This design was run with a modified .lib file in place of the original IHP SG13G2 PDK's. Gate delays, capacitances and power were changed (see the excerpt below), so these are not the results of the original IHP SG13G2. The PDK's .lef, .gds and wire RC files are unchanged.

<file path="src/rtl/imm_ext_unit.sv">
// imm_ext_unit: registered immediate/branch-target generator with a small output FIFO.
// Results are computed at push time, so imm_out depends only on stored state.
module imm_ext_unit #(
   parameter int DATA_W = 32,
   parameter int IMM_W  = 16,
   parameter int DEPTH  = 2
) (
   input  logic                       clk,
   input  logic                       rst,
   input  logic                       flush,
   input  logic                       in_valid,
   output logic                       in_ready,
   input  logic [31:0]                instr,
   input  logic [DATA_W-1:0]          pc,
   input  logic [2:0]                 mode,
   output logic                       out_valid,
   input  logic                       out_ready,
   output logic [DATA_W-1:0]          imm_out,
   output logic                       mode_err,
   output logic [$clog2(DEPTH):0]     count
);
   localparam int CW = $clog2(DEPTH) + 1;
   localparam int AW = DEPTH > 1 ? $clog2(DEPTH) : 1;
   logic [IMM_W-1:0]  imm;
   logic [DATA_W-1:0] s, z, pc4, res;
   logic [DATA_W-1:0] mem [DEPTH];
   logic [DEPTH-1:0]  err_mem;
   logic [AW-1:0]     wr, rd;
   logic              push, pop, unused;
   assign imm    = instr[IMM_W-1:0];
   assign s      = {{(DATA_W-IMM_W){imm[IMM_W-1]}}, imm};
   assign z      = {{(DATA_W-IMM_W){1'b0}}, imm};
   assign pc4    = pc + DATA_W'(4);
   assign unused = ^instr;
   always_comb
      res = mode == 3'd0 ? z :
            mode == 3'd1 ? s :
            mode == 3'd2 ? z << 16 :
            mode == 3'd3 ? s << 2 :
            mode == 3'd4 ? pc4 + (s << 2) :
            mode == 3'd5 ? {pc4[DATA_W-1:28], instr[25:0], 2'b00} :
            mode == 3'd6 ? {{(DATA_W-5){1'b0}}, instr[10:6]} :
                           '0;
   // Ready comes from the registered count only; a same-cycle pop cannot free a slot.
   assign in_ready  = count != CW'(DEPTH);
   assign out_valid = count != '0;
   assign push      = in_valid & in_ready;
   assign pop       = out_valid & out_ready;
   assign imm_out   = out_valid ? mem[rd] : '0;
   assign mode_err  = out_valid & err_mem[rd];
   always_ff @(posedge clk or posedge rst)
      if (rst) begin
         count <= '0;
         wr    <= '0;
         rd    <= '0;
      end else if (flush) begin
         count <= '0;
         wr    <= '0;
         rd    <= '0;
      end else begin
         count <= count + CW'(push) - CW'(pop);
         if (push) wr <= wr == AW'(DEPTH-1) ? '0 : wr + AW'(1);
         if (pop)  rd <= rd == AW'(DEPTH-1) ? '0 : rd + AW'(1);
      end
   always_ff @(posedge clk)
      if (push & ~flush) begin
         mem[wr]     <= res;
         err_mem[wr] <= mode == 3'd7;
      end
endmodule

</file>
<file path="config.mk">
export PLATFORM = ihp-sg13g2
export DESIGN_NAME = imm_ext_unit
export DESIGN_NICKNAME = d
export VERILOG_FILES = /design/src/rtl/imm_ext_unit.sv
export SDC_FILE = /design/constraint.sdc
export NUM_CORES = 1
export LEC_CHECK = 0
export BUFFER_PORTS_ARGS = -buffer_cell sg13g2_buf_4
export CAP_MARGIN = 20
export CORE_AREA = 18 18 173 176
export CTS_CLUSTER_DIAMETER = 60
export DETAILED_ROUTE_END_ITERATION = 7
export DIE_AREA = 0 0 191 194
export LIB_FILES = /design/modified/sg13g2_stdcell_typ_1p20V_25C.lib
export PLACE_DENSITY = 0.74
export SLEW_MARGIN = 20
export SYNTH_ARGS = -nofsm -noshare
export SYNTH_HDL_FRONTEND = slang
export SYNTH_SLANG_ARGS = --single-unit
</file>
<file path="constraint.sdc">
create_clock -name clk -period 2.33 [get_ports clk]
set_input_delay 0.233 -clock clk [delete_from_list [all_inputs] [get_ports clk]]
set_output_delay 0.233 -clock clk [all_outputs]
set_load 0.005 [all_outputs]
</file>
<file path="ihp-sg13g2_excerpts/config.mk">
# Some lines of ihp-sg13g2/config.mk
# A value set with ?= is a default, which the design's own settings replace.
export DONT_USE_CELLS += \
sg13g2_lgcp_1 \
sg13g2_sighold \
sg13g2_slgcp_1 \
sg13g2_dfrbp_2
export MIN_ROUTING_LAYER    ?= Metal2
export MAX_ROUTING_LAYER    ?= Metal5
</file>
<file path="ihp-sg13g2_excerpts/tech.lef">
# Some lines of ihp-sg13g2/lef/sg13g2_tech.lef
LAYER Metal2
  TYPE ROUTING ;
  DIRECTION VERTICAL ;
  PITCH 0.48 ;
  WIDTH 0.20 ;
END Metal2
LAYER Metal3
  TYPE ROUTING ;
  DIRECTION HORIZONTAL ;
  PITCH 0.42 ;
  WIDTH 0.20 ;
END Metal3
LAYER Metal4
  TYPE ROUTING ;
  DIRECTION VERTICAL ;
  PITCH 0.48 ;
  WIDTH 0.20 ;
END Metal4
LAYER Metal5
  TYPE ROUTING ;
  DIRECTION HORIZONTAL ;
  PITCH 0.42 ;
  WIDTH 0.20 ;
END Metal5
# Some lines of ihp-sg13g2/lef/sg13g2_stdcell.lef
SITE CoreSite
  CLASS CORE ;
  SIZE 0.48 BY 3.78 ;
END CoreSite
</file>
<file path="ihp-sg13g2_excerpts/setRC.tcl">
# Some lines of ihp-sg13g2/setRC.tcl
# kohm/um and pF/um, for estimates until the routed wires are extracted.
set_layer_rc -layer Metal2 -resistance 2.53519E-03 -capacitance 1.69121E-04
set_layer_rc -layer Metal3 -resistance 1.54329E-03 -capacitance 1.82832E-04
set_layer_rc -layer Metal4 -resistance 6.31424E-04 -capacitance 1.66454E-04
set_layer_rc -layer Metal5 -resistance 6.84051E-04 -capacitance 8.57431E-05
set_wire_rc -signal -resistance 2.07259E-03 -capacitance 1.73072E-04
set_wire_rc -clock -resistance 2.48603E-03 -capacitance 1.44812E-04
</file>
<file path="ihp-sg13g2_excerpts/modified/cells.lib">
/* modified .lib: these are not the original PDK's values */
/* Excerpt of the modified library that the flow read. Cells: for some kinds of gate, the type with
   the most instances after synthesis (run 1). Some cells of the worst setup path after layout (run
   1) are included. Delay tables are given for some arcs of that path, cut to the rows and columns
   near its slews and loads. Of an arc's conditions, only those that set its delay on the path are
   kept. The other tables are samples, cut to their first index points. Everything else is left out.
   */
/* /design/modified/sg13g2_stdcell_typ_1p20V_25C.lib (modified) */
library (sg13g2_stdcell_typ_1p20V_25C) {
  delay_model : table_lookup;
  capacitive_load_unit (1,pf);
  leakage_power_unit : "1pW";
  time_unit : "1ns";
  voltage_unit : "1V";
  nom_voltage : 1.2;
  power_lut_template (POWER_7x7ds1) {
    variable_1 : input_transition_time;
    variable_2 : total_output_net_capacitance;
  }
  lu_table_template (TIMING_DELAY_7x7ds1) {
    variable_1 : input_net_transition;
    variable_2 : total_output_net_capacitance;
  }
  power_lut_template (passive_POWER_7x1ds1) {
    variable_1 : input_transition_time;
  }
  cell (sg13g2_a21oi_1) {
    area : 9.072;
    cell_leakage_power : 120.201;
    pin (Y) {
      direction : "output";
      function : "!((A1*A2)+B1)";
      internal_power () {
        related_pin : "B1";
        rise_power (POWER_7x7ds1) {
          index_1 ("0.0186, 0.0966");
          index_2 ("0.001, 0.0234");
          values ( \
            "0.00260164, 0.00312072", \
            "0.00253268, 0.00283201" \
          );
        }
      }
    }
    pin (A1) {
      direction : "input";
      capacitance : 0.00388796;
    }
    pin (A2) {
      direction : "input";
      capacitance : 0.00393384;
    }
    pin (B1) {
      direction : "input";
      capacitance : 0.00371299;
    }
  }
  cell (sg13g2_a221oi_1) {
    area : 14.5152;
    pin (Y) {
      direction : "output";
      function : "!((A1*A2)+(B1*B2)+C1)";
      timing () {
        related_pin : "B2";
        timing_sense : negative_unate;
        timing_type : combinational;
        when : "(A1 * !A2 * B1 * !C1)";
        cell_rise (TIMING_DELAY_7x7ds1) {
          index_1 ("0.0186, 0.0966");
          index_2 ("0.001, 0.0234");
          values ( \
            "0.0815754, 0.233244", \
            "0.103563, 0.256568" \
          );
        }
      }
    }
    pin (A1) {
      direction : "input";
      capacitance : 0.00382685;
    }
    pin (A2) {
      direction : "input";
      capacitance : 0.00387319;
    }
    pin (B1) {
      direction : "input";
      capacitance : 0.00377264;
    }
    pin (B2) {
      direction : "input";
      capacitance : 0.00389656;
    }
    pin (C1) {
      direction : "input";
      capacitance : 0.00368411;
    }
  }
  cell (sg13g2_and2_1) {
    area : 9.072;
    cell_leakage_power : 191.278;
    pin (X) {
      direction : "output";
      function : "(A*B)";
    }
    pin (A) {
      direction : "input";
      capacitance : 0.00277139;
    }
    pin (B) {
      direction : "input";
      capacitance : 0.00276437;
    }
  }
  cell (sg13g2_and3_1) {
    area : 12.7008;
    pin (X) {
      direction : "output";
      function : "(A*B*C)";
      timing () {
        related_pin : "C";
        timing_sense : positive_unate;
        timing_type : combinational;
        cell_rise (TIMING_DELAY_7x7ds1) {
          index_1 ("0.0186, 0.0966, 0.174, 0.3294");
          index_2 ("0.0234, 0.039");
          values ( \
            "0.135526, 0.169047", \
            "0.158088, 0.191534", \
            "0.174988, 0.208626", \
            "0.201352, 0.23499" \
          );
        }
      }
    }
    pin (A) {
      direction : "input";
      capacitance : 0.00276393;
    }
    pin (B) {
      direction : "input";
      capacitance : 0.00274071;
    }
    pin (C) {
      direction : "input";
      capacitance : 0.0027495;
    }
  }
  cell (sg13g2_buf_1) {
    area : 7.2576;
    cell_leakage_power : 116.936;
    pin (X) {
      direction : "output";
      function : "A";
      timing () {
        related_pin : "A";
        timing_sense : positive_unate;
        timing_type : combinational;
        cell_fall (TIMING_DELAY_7x7ds1) {
          index_1 ("0.0186, 0.0966, 0.174");
          index_2 ("0.001, 0.0234, 0.039");
          values ( \
            "0.0426856, 0.0873917, 0.115647", \
            "0.0692399, 0.11513, 0.143439", \
            "0.085391, 0.132406, 0.160803" \
          );
        }
      }
    }
    pin (A) {
      direction : "input";
      capacitance : 0.00278397;
    }
  }
  cell (sg13g2_dfrbpq_1) {
    area : 48.9888;
    cell_leakage_power : 602.409;
    pin (Q) {
      direction : "output";
      function : "IQ";
      timing () {
        related_pin : "CLK";
        timing_sense : non_unate;
        timing_type : rising_edge;
        cell_rise (TIMING_DELAY_7x7ds1) {
          index_1 ("0.0186, 0.0966");
          index_2 ("0.001, 0.0234");
          values ( \
            "0.0875347, 0.124071", \
            "0.108574, 0.145433" \
          );
        }
      }
    }
    pin (CLK) {
      direction : "input";
      capacitance : 0.00293586;
      internal_power () {
        rise_power (passive_POWER_7x1ds1) {
          index_1 ("0.0186, 0.0966");
          values ( \
            "0.00806416, 0.00778216" \
          );
        }
      }
    }
    pin (D) {
      direction : "input";
      capacitance : 0.0015048;
    }
    pin (RESET_B) {
      direction : "input";
      capacitance : 0.00539186;
    }
    ff (IQ,IQN) {
      clear : "RESET_B'";
      clocked_on : "CLK";
      next_state : "D";
    }
  }
  cell (sg13g2_inv_1) {
    area : 5.4432;
    cell_leakage_power : 73.7137;
    pin (Y) {
      direction : "output";
      function : "!(A)";
      timing () {
        related_pin : "A";
        timing_sense : negative_unate;
        timing_type : combinational;
        cell_rise (TIMING_DELAY_7x7ds1) {
          index_1 ("0.0186, 0.0966, 0.174");
          index_2 ("0.001, 0.0234");
          values ( \
            "0.0189195, 0.0781051", \
            "0.0366467, 0.117189", \
            "0.0455026, 0.148148" \
          );
        }
      }
    }
    pin (A) {
      direction : "input";
      capacitance : 0.00326889;
    }
  }
  cell (sg13g2_mux2_1) {
    area : 18.144;
    cell_leakage_power : 305.46;
    pin (X) {
      direction : "output";
      function : "(!S*A0)+(S*A1)";
      timing () {
        related_pin : "A0";
        timing_sense : positive_unate;
        timing_type : combinational;
        cell_fall (TIMING_DELAY_7x7ds1) {
          index_1 ("0.0186, 0.0966, 0.174");
          index_2 ("0.001, 0.0234");
          values ( \
            "0.0505364, 0.0892403", \
            "0.0669672, 0.106238", \
            "0.0794149, 0.119865" \
          );
        }
      }
    }
    pin (A0) {
      direction : "input";
      capacitance : 0.00305861;
    }
    pin (A1) {
      direction : "input";
      capacitance : 0.00317307;
    }
    pin (S) {
      direction : "input";
      capacitance : 0.00555534;
    }
  }
  cell (sg13g2_nand2_1) {
    area : 7.2576;
    cell_leakage_power : 76.3709;
    pin (Y) {
      direction : "output";
      function : "!(A*B)";
      internal_power () {
        related_pin : "B";
        rise_power (POWER_7x7ds1) {
          index_1 ("0.0186, 0.0966, 0.174");
          index_2 ("0.001, 0.0234");
          values ( \
            "0.0020716, 0.00222829", \
            "0.00190959, 0.00208372", \
            "0.00203314, 0.00201823" \
          );
        }
      }
    }
    pin (A) {
      direction : "input";
      capacitance : 0.00383829;
    }
    pin (B) {
      direction : "input";
      capacitance : 0.0039609;
    }
  }
  cell (sg13g2_nand4_1) {
    area : 10.8864;
    pin (Y) {
      direction : "output";
      function : "!(A*B*C*D)";
      timing () {
        related_pin : "D";
        timing_sense : negative_unate;
        timing_type : combinational;
        cell_fall (TIMING_DELAY_7x7ds1) {
          index_1 ("0.0186, 0.0966, 0.174");
          index_2 ("0.001, 0.0234");
          values ( \
            "0.0464555, 0.146098", \
            "0.0609246, 0.162392", \
            "0.07084, 0.175524" \
          );
        }
      }
    }
    pin (A) {
      direction : "input";
      capacitance : 0.00381847;
    }
    pin (B) {
      direction : "input";
      capacitance : 0.00400375;
    }
    pin (C) {
      direction : "input";
      capacitance : 0.00402866;
    }
    pin (D) {
      direction : "input";
      capacitance : 0.00398912;
    }
  }
  cell (sg13g2_nor2_1) {
    area : 7.2576;
    cell_leakage_power : 73.8019;
    pin (Y) {
      direction : "output";
      function : "!(A+B)";
    }
    pin (A) {
      direction : "input";
      capacitance : 0.00453061;
    }
    pin (B) {
      direction : "input";
      capacitance : 0.0043494;
    }
  }
  cell (sg13g2_nor4_2) {
    area : 21.7728;
    pin (Y) {
      direction : "output";
      function : "!(A+B+C+D)";
      timing () {
        related_pin : "B";
        timing_sense : negative_unate;
        timing_type : combinational;
        cell_rise (TIMING_DELAY_7x7ds1) {
          index_1 ("0.0186, 0.0966");
          index_2 ("0.001, 0.0468, 0.078");
          values ( \
            "0.0670333, 0.240162, 0.356405", \
            "0.0830164, 0.256982, 0.373458" \
          );
        }
      }
    }
    pin (A) {
      direction : "input";
      capacitance : 0.00858073;
    }
    pin (B) {
      direction : "input";
      capacitance : 0.00851857;
    }
    pin (C) {
      direction : "input";
      capacitance : 0.00845137;
    }
    pin (D) {
      direction : "input";
      capacitance : 0.00824562;
    }
  }
  cell (sg13g2_o21ai_1) {
    area : 9.072;
    cell_leakage_power : 234.284;
    pin (Y) {
      direction : "output";
      function : "!((A1+A2)*B1)";
      timing () {
        related_pin : "A1";
        timing_sense : negative_unate;
        timing_type : combinational;
        cell_fall (TIMING_DELAY_7x7ds1) {
          index_1 ("0.0186, 0.0966, 0.174, 0.3294");
          index_2 ("0.001, 0.0234, 0.039");
          values ( \
            "0.0430987, 0.131487, 0.191669", \
            "0.0680873, 0.164196, 0.224814", \
            "0.083594, 0.191857, 0.254869", \
            "0.103667, 0.236731, 0.306854" \
          );
        }
      }
    }
    pin (A1) {
      direction : "input";
      capacitance : 0.00498989;
    }
    pin (A2) {
      direction : "input";
      capacitance : 0.00494409;
    }
    pin (B1) {
      direction : "input";
      capacitance : 0.00475025;
    }
  }
  cell (sg13g2_or2_1) {
    area : 9.072;
    cell_leakage_power : 143.619;
    pin (X) {
      direction : "output";
      function : "(A+B)";
    }
    pin (A) {
      direction : "input";
      capacitance : 0.00266625;
    }
    pin (B) {
      direction : "input";
      capacitance : 0.00248089;
    }
  }
  cell (sg13g2_or4_1) {
    area : 14.5152;
    pin (X) {
      direction : "output";
      function : "(A+B+C+D)";
      timing () {
        related_pin : "C";
        timing_sense : positive_unate;
        timing_type : combinational;
        cell_fall (TIMING_DELAY_7x7ds1) {
          index_1 ("0.0186, 0.0966, 0.174");
          index_2 ("0.001, 0.0234");
          values ( \
            "0.0980804, 0.149197", \
            "0.1132, 0.164694", \
            "0.125806, 0.177804" \
          );
        }
      }
    }
    pin (A) {
      direction : "input";
      capacitance : 0.00279488;
    }
    pin (B) {
      direction : "input";
      capacitance : 0.00269692;
    }
    pin (C) {
      direction : "input";
      capacitance : 0.00266154;
    }
    pin (D) {
      direction : "input";
      capacitance : 0.00257287;
    }
  }
  cell (sg13g2_tiehi) {
    area : 7.2576;
    cell_leakage_power : 106.842;
    pin (L_HI) {
      direction : "output";
      function : "1";
    }
  }
  cell (sg13g2_xnor2_1) {
    area : 14.5152;
    cell_leakage_power : 216.191;
    pin (Y) {
      direction : "output";
      function : "!(A^B)";
      timing () {
        related_pin : "A";
        timing_sense : non_unate;
        timing_type : combinational;
        cell_fall (TIMING_DELAY_7x7ds1) {
          index_1 ("0.0966, 0.174");
          index_2 ("0.001, 0.0234");
          values ( \
            "0.0462939, 0.10832", \
            "0.0575651, 0.127444" \
          );
        }
      }
    }
    pin (A) {
      direction : "input";
      capacitance : 0.00567801;
    }
    pin (B) {
      direction : "input";
      capacitance : 0.00513919;
    }
  }
}
</file>
The following results are with the modified .lib, not the original.
# Yosys cells after proc, flatten, opt, wreduce, memory -nomap -nowiden
# Memories as Yosys holds them, arrays and structs flattened.
# Index checks and enable logic that the tools add are counted.
# W data, S select, Z words.
# totals
register_bits	6
mem_bits_rw	64
out_inout_bits	37
word_cells	54
mem_count	1
# memory_table
memory	words	width	read_ports	rd_clocked_by_memory_dff	write_ports	line_no	source
mem	2	32	1	0	1	26	logic [DATA_W-1:0] mem [DEPTH];
# op_classes
add_sub_neg	6
n_lt_le_gt_ge	3
eq_ne	8
mux	22
n_bitwise	5
n_reduce_logical	5
# op_table
cell	n
$mux W32	7
$add A32 B3 Y32 const B	1
$add A32 B32 Y32	1
$eq A3 B3 Y1 const B	4
$mux W1	11
$eq A3 B2 Y1 const B	2
$reduce_bool A2 Y1	3
$mux W5	1
$and A1 B1 Y1	4
$lt A1 B2 Y1 const B	2
$eq A3 B1 Y1 const B	1
$logic_not A3 Y1	1
$add A1 B1 Y1 const B	2
$add A2 B1 Y2	1
$bwmux W2	1
$mux W2	1
$ne A2 B2 Y1 const B	1
$sub A2 B1 Y2	1
$demux W1 S1	1
$ge A1 B1 Y1 const B	1
$logic_and A1 B1 Y1	1
$not A1 Y1	1

# Longest topological paths before layout
# Gate-level depths: netlist (run 1).
# logic_depth
ltp_word	8
depth_mapped	16

# Worst setup path after synthesis (run 1)
# OpenSTA, ideal clock, no wires.
# synth_timing
path_kind	in2reg
startpoint	input pc[9]
endpoint	memory mem[0][27]
arrival_ns	1.788
t_required_ns	2.259
setup_slack_ns	0.471
cell_stages	16
n_path_buf	4
path_cell_list	buf_8 nand4_1 buf_4 nor4_2 and4_1 buf_8 nor3_2 a221oi_1 and2_1 a221oi_1 buf_4 a22oi_1 o21ai_1 xnor2_1 a221oi_1 o21ai_1
# synth_between
elab_chain_cells	7
# synth_rtl
item	line_no	source
from (decl)	14	input logic [DATA_W-1:0] pc,
$add A32 B3 Y32	33	assign pc4 = pc + DATA_W'(4);
$add A32 B32 Y32	40	mode == 3'd4 ? pc4 + (s << 2) :
$mux W32	40	
$mux W32	39	mode == 3'd3 ? s << 2 :
$mux W32	38	mode == 3'd2 ? z << 16 :
$mux W32	37	mode == 3'd1 ? s :
$mux W32	36	res = mode == 3'd0 ? z :
to (decl)	26	
# No other way between the ends.

# Worst setup path after layout (run 1)
# layout_timing
startpoint	input pc[6]
endpoint	memory mem[1][27]
# Same word-level chain as after synthesis.

# Use of the excerpt's cells after synthesis (run 1)
# synth_cell_usage
lib_cell	n	total_area_um2
nand2_1	130	943.5
a21oi_1	86	780.2
o21ai_1	82	743.9
buf_1	79	573.4
dfrbpq_1	70	3429.2
nor2_1	57	413.7
xnor2_1	50	725.8
a221oi_1	34	493.5
inv_1	30	163.3
and2_1	26	235.9
mux2_1	20	362.9
nand4_1	13	141.5
or2_1	11	99.8
and3_1	8	101.6
or4_1	6	87.1
nor4_2	2	43.5
tiehi	1	7.3
other types (15)	248	2702.5
all cells	953	12048.5

# Cell delays on the worst setup path of the routed design (run 1)
# With extracted wires. A load is pins plus wire; the timer also models wire resistance, so a delay can differ from the table's value at that load.
# layout_launch
path_kind	in2reg
input_arrival_ns	0.2330
# layout_arcs
lib_cell	arc	edges	input_wire_delay_ns	in_slew_ns	output_load_pF	cell_delay_ns	t_out_ns
buf_4	A to X	rise to rise	0.0000	0.0001	0.0331	0.0703	0.3034
nand4_1	D to Y	rise to fall	0.0005	0.0384	0.0188	0.1295	0.4333
buf_1	A to X	fall to fall	0.0004	0.1300	0.0308	0.1359	0.5696
buf_1	A to X	fall to fall	0.0002	0.0824	0.0196	0.1022	0.6720
or4_1	C to X	fall to fall	0.0001	0.0562	0.0176	0.1432	0.8154
nor4_2	B to Y	fall to rise	0.0002	0.0542	0.0422	0.2299	1.0455
and4_1	C to X	rise to rise	0.0012	0.2511	0.0303	0.2344	1.2812
and3_1	C to X	rise to rise	0.0004	0.1074	0.0374	0.1902	1.4718
o21ai_1	A1 to Y	rise to fall	0.0001	0.1224	0.0036	0.0850	1.5569
mux2_1	A0 to X	fall to fall	0.0000	0.0479	0.0055	0.0645	1.6214
o21ai_1	A2 to Y	fall to rise	0.0000	0.0215	0.0126	0.1312	1.7526
xnor2_1	A to Y	rise to fall	0.0001	0.1450	0.0061	0.0684	1.8212
a221oi_1	B2 to Y	fall to rise	0.0001	0.0388	0.0154	0.1848	2.0061
o21ai_1	A2 to Y	rise to fall	0.0002	0.1902	0.0025	0.0795	2.0858
# layout_capture
arrival_ns	2.0858
t_required_ns	2.5121
setup_slack_ns	0.4263

The following results are with the modified .lib, not the original.
==> qor.csv, run 1 <==
stage,metric,value,unit
global_route,grt_pass1_wl,42300,um
finish,final_cell_mix,"130 x nand2_1, 102 x buf_4, 86 x a21oi_1",
finish,antenna_cells,0,
power,cellPowerDensity,274,nW/um2
outcome,status,"complete, but fails checks",
clock_network,ctsRootBufferMaster,buf_8,
placement,place.gp.congestion,0.513,
timing,timing.fmax,525,MHz
global_route,overflow,0,
route,vias,6829,
setup_path,critPathBufInv,3,
placement,hpwl,21700,um
global_route,grt_antenna_before_repair,0,
timing,min_period,1.90,ns
route,drtIter0Drc,418,
die,start_util,0.503,
clock_network,clk_latency,0.25,ns
timing,setup_viol,0,
route,drcViolationCount,0,
finish,multi_input_area,7590,um2
route,drt_wl_total,26300,um
die,die-area,37100,um2
die,rows,41,
setup_path,cp_cell_sequence,buf_4 > nand4_1 > buf_1 > buf_1 > or4_1 > nor4_2 > and4_1 > and3_1 > o21ai_1 > mux2_1 > o21ai_1 > xnor2_1 > a221oi_1 > o21ai_1,
setup_path,crit_required,2.51,ns
power,cellLeakagePower,1080,nW
placement,portBuffers,102,
global_route,grt_max_degree,17,
clock_network,ctsResizeCount,0,
timing,hold_viol,0,
yosys,synthesis.area,12000,um2
setup_path,cp-start-kind,input pin,
global_route,grt_pass1_vias,7036,
finish,final_common_cell,nand2_1,
setup_path,critPathMaxStageDelay,0.23,ns
clock_network,ctsHtreeMaxLevel,4,
finish,layout.nets,1193,
timing,finalCritPeriodShare,0.817,
finish,final_area,14600,um2
global_route,track_usage,0.0968,
yosys,yosysSeqAreaShare,0.285,
timing,slew_viol_final,0,
setup_path,critPathKind,in2reg,
setup_path,path_delay_family,simple AND/OR/NAND/NOR gates,
route,vias_per_cell,6.05,
clock_network,cts_inserted_buffers,17,
setup_path,crit_slowest_cell,nor4_2,
die,die_w,191,um
route,drtAntennaViolNets,0,
timing,tightest_slew,0.454,ns
timing,drv_fanout,1,
flow_run,drv_cap,0,
finish,area_growth,20.9,%
placement,placed_cell_area,13700,um2
clock_network,clk_pin_slew_worst_paths,0.02,ns
timing,tns,0,ns
setup_path,arrival,2.09,ns
setup_path,cp_common_cell,o21ai_1,
die,core,24000,um2
timing,fin_skew,0.00653,ns
clock_network,cts_tree,built,
die,io_pins,109,
worst_hold_path,hp-class,in2reg,
finish,n_fill_cell,1343,
clock_network,cts_sinks,70,
route,dr.pass1.iters,5,
route,post_drt_wl_per_cell,23.3,um
die,tap-cell-count,0,
clock_network,cts_buffer_depth,2,
power,ir_drop,6160,uV
yosys,ys_seq_elements,70,
yosys,syn-instance-count,953,
clock_network,hold_buffers,0,
setup_path,crit_fanout,7,
outcome,violations,fanout limit,
timing,relSlewSlack,0.819,
yosys,ys_types,32,
yosys,syn_area_per_cell,12.6,um2
clock_network,cts_setup_buffers,0,
setup_path,timing.critical_path.to_type,flip-flop,
finish,layout.area.seq,3430,um2
die,die_h,194,um
yosys,yosysWarnings,1,
finish,layout-drive-gt1-share,0.117,
timing,rsz0062_at_grt,no,
## per-layer routing
layer	track usage	share of wire	routed length, um	up-vias
Metal1	-	-	-	3640
Metal4	0.000123	0.030	786	0
Metal2	0.238	0.52	13600	3056
Metal3	0.158	0.45	11900	133
Metal5	0	0	0	-
## area by class of cell
type	count	area share
Tie cell	66	0.0329
Clock buffer	27	0.0577
Sequential cell	70	0.235
Inverter	30	0.0112
Multi-Input combinational cell	753	0.521
Timing Repair Buffer	183	0.142
## registers in the layout (all words and copies together) (netlist names)
signal and cells:
count 2, err_mem 2, mem 64, rd 1
wr 1
## cells in the mapped netlist (all sizes together)
master	instances	area, um2
or2	11	99.8
inv	30	163
nor2	57	414
nand2b	51	463
nor2b	19	172
dfrbpq	70	3430
mux2	20	363
nand3	32	290
and3	8	102
xor2	19	276
buf	99	864
tiehi	1	7.26
nand4	13	142
a21o	20	254
o21ai	82	744
or3	5	63.5
nor4	21	250
a21oi	86	780
nand2	130	943
nand3b	3	38.1
a221oi	34	494
or4	6	87.1
nor3	26	243
xnor2	50	726
and2	26	236
a22oi	24	260
and4	10	145
## kinds of logic after synthesis
logic type,synth area share
DFF,0.285
AOI/OAI and AO/OA,0.210
other,0.000602
xor gates and xnor gates,0.0831
and+or+nand+nor,0.306
buffers and inverters,0.0852
muxes,0.0301
## worst reg2reg max path, stage by stage (launching register included)
cell	delay, ns
dfrbpq_1	0.13
inv_1	0.07
nand2_1	0.05
nand2_1	0.06
nor2_1	0.08
nand2_1	0.14
buf_1	0.17
buf_1	0.17
buf_1	0.15
o21ai_1	0.10
## path summary, 6_finish.rpt
check                                          start                   end  slack (ns)  cells past startpoint
worst max-delay path                           pc[6]  mem[1][27]$_DFFE_PP_        0.43                     14
worst min-delay path                           flush        wr$_DFFE_PP0P_        0.09                      2
worst max register to register    count[0]$_DFF_PP0_  mem[1][18]$_DFFE_PP_        1.13                      9
worst min register to register  mem[0][30]$_DFFE_PP_  mem[0][30]$_DFFE_PP_        0.17                      1
max in group asynchronous                        rst        wr$_DFFE_PP0P_        2.12                      2
min in group asynchronous                        rst    count[1]$_DFF_PP0_        0.19                      2
## power by group
part	switching (W)	internal, W	total, W
logic	0.000536	0.000378	0.000914
registers	0.000112	0.00146	0.00157
clock network	0.000460	0.00105	0.00151
total	0.00111	0.00289	0.00400
## stage by stage
step / util / instances / power, W / worst slack (ns) / hold WS, ns
6_report: 0.608 / 1129 / 0.00400 / 0.426 / 0.0913
4_1_cts: 0.608 / 1129 / 0.00402 / 0.439 / 0.0766
3_5_place_dp: 0.573 / 1102 / 0.00249 / 0.171 / 0.166
2_1_floorplan: - / 1018 / 0.00219 / 0.471 / 0.161
5_1_grt: 0.608 / 1129 / 0.00419 / 0.256 / 0.0815
3_3_place_gp: 0.573 / 1102 / 0.00246 / 0.184 / 0.166
Note: power is estimated with default switching activity, not from simulation.
==> inputs of run 2 (changes only) <==
ABC_AREA = 1   (was unset)
CORE_AREA = 18 18 159 162   (was 18 18 173 176)
DIE_AREA = 0 0 177 180   (was 0 0 191 194)
PLACE_DENSITY = 0.75   (was 0.74)
clock period = 1.8 ns   (was 2.33 ns; I/O delays follow)
The following results are with the modified .lib, not the original.
==> run 2 against run 1 <==
  * The run still ends with fanout limit unresolved
  * Worst hold slack got worse by 0.054 ns
  * Critical path depth increased by 18
  * Die area decreased by 14%
  * Highest routed layer is now Metal5
  * Register-to-register slack got worse by 0.45 ns
  * Design area decreased by 11%
  * Via count decreased by 21%
==> qor.csv, run 2 <==
stage,metric,value,unit,change
route,wl_metal4,631,um,was 786 um
timing,finalCritPeriodShare,0.894,,
timing,hold_viol,0,,unchanged
placement,placed_cell_area,12100,um2,"was 13,700 um2"
clock_network,cts_buffer_depth,2,,unchanged
clock_network,cts_inserted_buffers,17,,unchanged
setup_path,crit_start,pc[5],,was pc[6]
outcome,violations,fanout limit,,unchanged
yosys,synth_comb_area_leader,simple AND/OR/NAND/NOR gates,,unchanged
yosys,synth.area.mux_share,0.0570,,was 0.0301
power,cellLeakagePower,767,nW,was 1080 nW
finish,n_fill_cell,1085,,"was 1,343"
timing,setup_viol,0,,unchanged
route,drcViolationCount,0,,unchanged
timing,relSlewSlack,0.874,,was 0.819
setup_path,arrival,1.80,ns,was 2.09 ns
route,drtAntennaViolNets,0,,unchanged
setup_path,timing.rr.end,mem[0][4]$_DFFE_PP_,,was mem[1][18]$_DFFE_PP_
yosys,synth_top_area_cell,dfrbpq_1,,unchanged
yosys,yosysSeqAreaShare,0.348,,was 0.285
timing,drv_fanout,1,,unchanged
yosys,ys_top_cells_by_area,"dfrbpq_1 35%, nand2_1 11%, nand3_1 7.2%",,"was dfrbpq_1 28%, nand2_1 7.8%, a21oi_1 6.5%"
setup_path,reg2reg_slack,0.68,ns,was 1.13 ns
finish,regMostFlops,mem,,unchanged
yosys,synth_xor_area_frac,0.0589,,was 0.0831
clock_network,clk_latency,0.26,ns,was 0.25 ns
route,post_drt_wl_per_cell,20.5,um,was 23.3 um
timing,fin_skew,0.00696,ns,was 0.00653 ns
yosys,synthTopCellsByCount,"144 x nand2_1, 85 x inv_1, 78 x nand3_1",,"was 130 x nand2_1, 86 x a21oi_1, 82 x o21ai_1"
timing,fin_ws,0.191,ns,was 0.426 ns
power,ir_drop,12600,uV,was 6160 uV
placement,hpwl,17200,um,"was 21,700 um"
finish,area_growth,31.6,%,was 20.9%
global_route,grt_antenna_before_repair,0,,unchanged
worst_hold_path,min_from,flush,,unchanged
yosys,yosysWarnings,1,,unchanged
yosys,syn-instance-count,779,,was 953
setup_path,critPathMaxStageDelay,0.12,ns,was 0.23 ns
placement,post-place-ws,-0.0835,ns,was 0.171 ns
finish,final_cell_mix,"144 x nand2_1, 102 x buf_4, 85 x inv_1",,"was 130 x nand2_1, 102 x buf_4, 86 x a21oi_1"
finish,antenna_cells,0,,unchanged
global_route,grt_pass1_vias,5620,,"was 7,036"
setup_path,timing.critical_path.to_type,flip-flop,,unchanged
finish,layout.nets,1088,,"was 1,193"
setup_path,crit_required,1.99,ns,was 2.51 ns
finish,multi_input_area,5660,um2,was 7590 um2
route,wl_metal2,10700,um,"was 13,600 um"
route,wl_metal3,9690,um,"was 11,900 um"
die,core,19700,um2,"was 24,000 um2"
setup_path,cp_common_cell,nand2_2,,was o21ai_1
global_route,track_usage,0.0906,,was 0.0968
finish,final_area,13000,um2,"was 14,600 um2"
flow_run,drv_cap,0,,unchanged
yosys,syn_area_per_cell,12.7,um2,was 12.6 um2
finish,largest_reg_flops,64,,unchanged
setup_path,crit_fanout,3,,was 7
timing,tns,0,ns,unchanged
die,die_w,177,um,was 191 um
die,tap-cell-count,0,,unchanged
outcome,status,"complete, but fails checks",,unchanged
yosys,synth_compound_area_frac,0.144,,was 0.210
route,vias,5417,,"was 6,829"
clock_network,ctsRootBufferMaster,buf_8,,unchanged
timing,tightest_slew,0.317,ns,was 0.454 ns
yosys,synth.most_common_cell,nand2_1,,unchanged
yosys,ys.flop_type,dfrbpq_1,,unchanged
finish,final_common_cell,nand2_1,,unchanged
die,io_pins,109,,unchanged
die,die_h,180,um,was 194 um
timing,min_period,1.61,ns,
timing,rsz0062_at_grt,no,,unchanged
power,cellPowerDensity,513,nW/um2,was 274 nW/um2
worst_hold_path,min_path_cells,2,,unchanged
worst_hold_path,hp-class,in2reg,,unchanged
power,power,0.00666,W,was 0.00400 W
route,drtIter0Drc,211,,was 418
clock_network,cts_sinks,70,,unchanged
route,vias_per_cell,5.29,,was 6.05
die,die-area,31900,um2,"was 37,100 um2"
clock_network,ctsHtreeMaxLevel,4,,unchanged
setup_path,rr_worst_depth,9,,unchanged
placement,portBuffers,102,,unchanged
clock_network,ctsResizeCount,0,,unchanged
clock_network,cts_tree,built,,unchanged
finish,layout.area.seq,3430,um2,unchanged
yosys,synthesis.area,9860,um2,"was 12,000 um2"
clock_network,cts_setup_buffers,0,,unchanged
placement,place.gp.congestion,0.558,,was 0.513
setup_path,reg2reg_from,count[0]$_DFF_PP0_,,unchanged
setup_path,crit_slowest_cell,nand3_1,,was nor4_2
clock_network,clk_pin_slew_worst_paths,0.02,ns,about the same
die,rows,37,,was 41
timing,slew_viol_final,0,,unchanged
route,dr.pass1.iters,4,,was 5
yosys,ys_types,30,,was 32
yosys,synth_top_area_share,0.348,,was 0.285
setup_path,cp-start-kind,input pin,,unchanged
finish,layout-drive-gt1-share,0.157,,was 0.117
route,drt_wl_total,21000,um,"was 26,300 um"
worst_hold_path,whs_endpoint,count[0]$_DFF_PP0_,,was wr$_DFFE_PP0P_
yosys,synth-simple-area-share,0.313,,was 0.306
clock_network,hold_buffers,0,,unchanged
global_route,overflow,0,,unchanged
global_route,grt_max_degree,17,,unchanged
route,highest_layer,Metal5,,was Metal4
timing,timing.fmax,621,MHz,
yosys,ys_seq_elements,70,,unchanged
global_route,grt_pass1_wl,33800,um,"was 42,300 um"
finish,reg_top3,"mem (64), count (2), err_mem (2)",,unchanged
die,start_util,0.502,,was 0.503
setup_path,critPathKind,in2reg,,unchanged
[run 2: changes by cell type in the layout (fill, tap and decap cells not counted), moves of 14 or more]
cell	before	now
nor4_1	19	0
nand2_1	130	144
xnor2_1	50	33
o21ai_1	82	44
nand2_2	0	14
and2_1	26	8
inv_1	30	85
a21oi_1	86	72
a221oi_1	34	1
nand3_1	32	78
nand2b_1	51	32
nor3_1	25	8
[run 2: per-stage QoR]
stage                     hold slack (ns)  cells   util
after CTS                          0.0307   1024  0.660
after global routing               0.0136   1024  0.660
final                              0.0369   1024  0.660
after global placement              0.156    997  0.617
after floorplan                     0.150    844      -
after detailed placement            0.157    997  0.617
[run 2: per-layer routing]
layer	up-vias	track usage
Metal5	-	0
Metal4	2	0.00235
Metal3	92	0.149
Metal2	2293	0.217
Metal1	3030	-
[run 2: power by group]
group | switching, W | internal (W)
clock network | 0.000599 | 0.00136
registers | 0.000225 | 0.00224
logic | 0.00123 | 0.00101
total | 0.00205 | 0.00461
[run 2: cells by family after synthesis]
kind of cell | Yosys count
XOR/XNOR | 40
other | 1
multiplexers | 31
AO/OA/AOI/OAI | 148
AND/OR/NAND/NOR | 369
flip-flops | 70
buffers and inverters | 120
[run 2: how the worst max path moves through the flow]
stage	endpoint
after CTS	mem[0][29]$_DFFE_PP_
after detailed placement	mem[0][29]$_DFFE_PP_
after floorplan	mem[0][31]$_DFFE_PP_
after global routing	mem[0][27]$_DFFE_PP_
final	mem[1][31]$_DFFE_PP_
after global placement	mem[1][29]$_DFFE_PP_
[run 2: worst max-delay path: cells and delay by family]
kind          cells  cell delay, ns
buf+inv           2            0.14
simple gates     29            1.40
xor+xnor          1            0.06
[run 2: cell type report]
type,count,area share
timing repair buffer,185,0.161
inverter,88,0.0373
clock buffer,27,0.0647
sequential,70,0.264
multi-input combinational,588,0.436
tie,66,0.0369
==> inputs of run 3 (changes only) <==
CTS_BUF_LIST = sg13g2_buf_2   (was unset)
The following results are with the modified .lib, not the original.
==> run 3 against run 2 <==
  * The flow still finishes with violations (fanout limit)
  * First-iteration DRC count grew 10%
  * Global-route usage decreased by 0.19 points
  * Sequential cell count unchanged
  * Clock-buffer cell count unchanged
  * Sequential share of layout area increased by 1.2 points
  * Combinational power about the same
  * Non-clock buffer count rose by 1
  * Fmax grew 1.5%
  * Total power decreased by 20%
  * Clock power shrank 68%
  * Worst hold slack better by 0.062 ns
  * Clock skew decreased by 0.0024 ns
  * Critical path type unchanged
  * Largest cell class unchanged
  * Largest power group unchanged
==> qor.csv, run 3 (same netlist as run 2, synthesis figures left out) <==
stage,metric,value,unit,change
worst_hold_path,hp-class,in2reg,,unchanged
setup_path,timing.critical_path.to_type,flip-flop,,unchanged
die,die_w,177,um,unchanged
route,wl_metal3,9760,um,was 9690 um
setup_path,cp-start-kind,input pin,,unchanged
clock_network,hold_buffers,0,,unchanged
timing,hold_viol,0,,unchanged
clock_network,cts_buffer_depth,2,,unchanged
setup_path,crit_slowest_cell,nand3_1,,unchanged
die,rows,37,,unchanged
clock_network,cts_tree,built,,unchanged
die,tap-cell-count,0,,unchanged
clock_network,ctsResizeCount,0,,unchanged
finish,largest_reg_flops,64,,unchanged
global_route,grt_pass1_vias,5590,,"was 5,620"
finish,area_growth,25.7,%,was 31.6%
timing,tightest_slew,0.315,ns,was 0.317 ns
clock_network,cts_inserted_buffers,17,,unchanged
global_route,track_usage,0.0887,,was 0.0906
global_route,grt_antenna_before_repair,0,,unchanged
finish,reg_top3,"mem (64), count (2), err_mem (2)",,unchanged
outcome,status,"complete, but fails checks",,unchanged
timing,timing.fmax,631,MHz,was 621 MHz
power,cellLeakagePower,808,nW,was 767 nW
route,post_drt_wl_per_cell,20.0,um,was 20.5 um
setup_path,cp_common_cell,nand3_1,,was nand2_2
route,vias,5407,,"was 5,417"
finish,final_cell_mix,"144 x nand2_1, 102 x buf_4, 85 x inv_1",,unchanged
power,cellPowerDensity,427,nW/um2,was 513 nW/um2
clock_network,ctsRootBufferMaster,buf_2,,was buf_8
timing,setup_viol,0,,unchanged
global_route,grt_max_degree,17,,unchanged
clock_network,clk_latency,0.27,ns,was 0.26 ns
route,dr.pass1.iters,5,,was 4
route,drt_wl_total,20400,um,"was 21,000 um"
route,wl_metal2,9980,um,"was 10,700 um"
die,core,19700,um2,unchanged
route,drtAntennaViolNets,0,,unchanged
setup_path,critPathMaxStageDelay,0.12,ns,about the same
timing,drv_fanout,1,,unchanged
finish,layout-drive-gt1-share,0.157,,about the same
finish,regMostFlops,mem,,unchanged
flow_run,drv_cap,0,,unchanged
global_route,overflow,0,,unchanged
route,drcViolationCount,0,,unchanged
clock_network,cts_sinks,70,,unchanged
clock_network,ctsHtreeMaxLevel,4,,unchanged
finish,layout.nets,1089,,"was 1,088"
timing,min_period,1.58,ns,was 1.61 ns
clock_network,cts_setup_buffers,0,,unchanged
global_route,grt_pass1_wl,33300,um,"was 33,800 um"
power,ir_drop,4520,uV,"was 12,600 uV"
timing,relSlewSlack,0.875,,was 0.874
finish,final_area,12400,um2,"was 13,000 um2"
setup_path,crit_required,2.01,ns,was 1.99 ns
placement,hpwl,17200,um,unchanged
finish,final_common_cell,nand2_1,,unchanged
route,vias_per_cell,5.28,,was 5.29
timing,holdWs,0.0991,ns,was 0.0369 ns
route,wl_metal4,709,um,was 631 um
placement,place.gp.congestion,0.558,,unchanged
die,io_pins,109,,unchanged
timing,slew_viol_final,0,,unchanged
timing,fin_skew,0.00459,ns,was 0.00696 ns
setup_path,arrival,1.79,ns,was 1.80 ns
outcome,violations,fanout limit,,unchanged
timing,finalCritPeriodShare,0.880,,was 0.894
setup_path,critPathKind,in2reg,,unchanged
finish,antenna_cells,0,,unchanged
route,drtIter0Drc,233,,was 211
clock_network,clk_pin_slew_worst_paths,0.05,ns,was 0.02 ns
placement,portBuffers,102,,unchanged
setup_path,crit_fanout,3,,unchanged
placement,placed_cell_area,12100,um2,unchanged
timing,rsz0062_at_grt,no,,unchanged
die,start_util,0.502,,unchanged
die,die-area,31900,um2,unchanged
die,die_h,180,um,unchanged
==> run 3: layer usage <==
| metal | vias to the layer above | global-route usage | part of all wire |
|---|---|---|---|
| Metal1 | 3019 | - | - |
| Metal2 | 2284 | 0.207 | 0.49 |
| Metal3 | 104 | 0.151 | 0.48 |
| Metal4 | 0 | 0.00235 | 0.035 |
| Metal5 | - | 0 | 0 |
==> run 3: worst max-delay path: cells and delay by family <==
kind | cells | cell delay (ns)
muxes | 1 | 0.06
xor gates and xnor gates | 1 | 0.06
buffers and inverters | 2 | 0.14
and+or+nand+nor | 25 | 1.33
==> run 3: worst paths after layout <==
kind | startpoint | endpoint | slack [ns] | cells after the start
min | instr[19] | mem[1][21]$_DFFE_PP_ | 0.1 | 4
min reg2reg | mem[0][30]$_DFFE_PP_ | mem[0][30]$_DFFE_PP_ | 0.16 | 2
max | pc[5] | mem[0][29]$_DFFE_PP_ | 0.22 | 29
max reg2reg | count[0]$_DFF_PP0_ | mem[0][3]$_DFFE_PP_ | 0.70 | 9
max in group asynchronous | rst | rd$_DFFE_PP0P_ | 1.67 | 2
min in group asynchronous | rst | count[0]$_DFF_PP0_ | 0.12 | 2
==> run 3: metrics by stage <==
| stage | total power (W) | TNS (ns) | setup WS, ns | std cells | utilization |
|---|---|---|---|---|---|
| 2_1_floorplan | 0.00370 | -0.661 | -0.0959 | 844 | - |
| 3_3_place_gp | 0.00466 | -0.252 | -0.0410 | 997 | 0.617 |
| 3_5_place_dp | 0.00471 | -0.680 | -0.0835 | 997 | 0.617 |
| 4_1_cts | 0.00535 | 0 | 0.198 | 1024 | 0.630 |
| 5_1_grt | 0.00571 | 0 | 0.0640 | 1025 | 0.631 |
| 6_report | 0.00530 | 0 | 0.215 | 1025 | 0.631 |
==> run 3: final cells by class <==
type	count	area, um2
fillers	1145	7270
inverters	88	484
repair buffers	186	2100
tie cells	66	479
clock buffers	27	245
multi-input cells	588	5660
flip-flops and latches	70	3430
==> run 3: where the power goes <==
group          total (W)  switching, W  internal [W]
Sequential       0.00244      0.000219       0.00223
Clock           0.000637      0.000363      0.000274
Combinational    0.00222       0.00120       0.00101
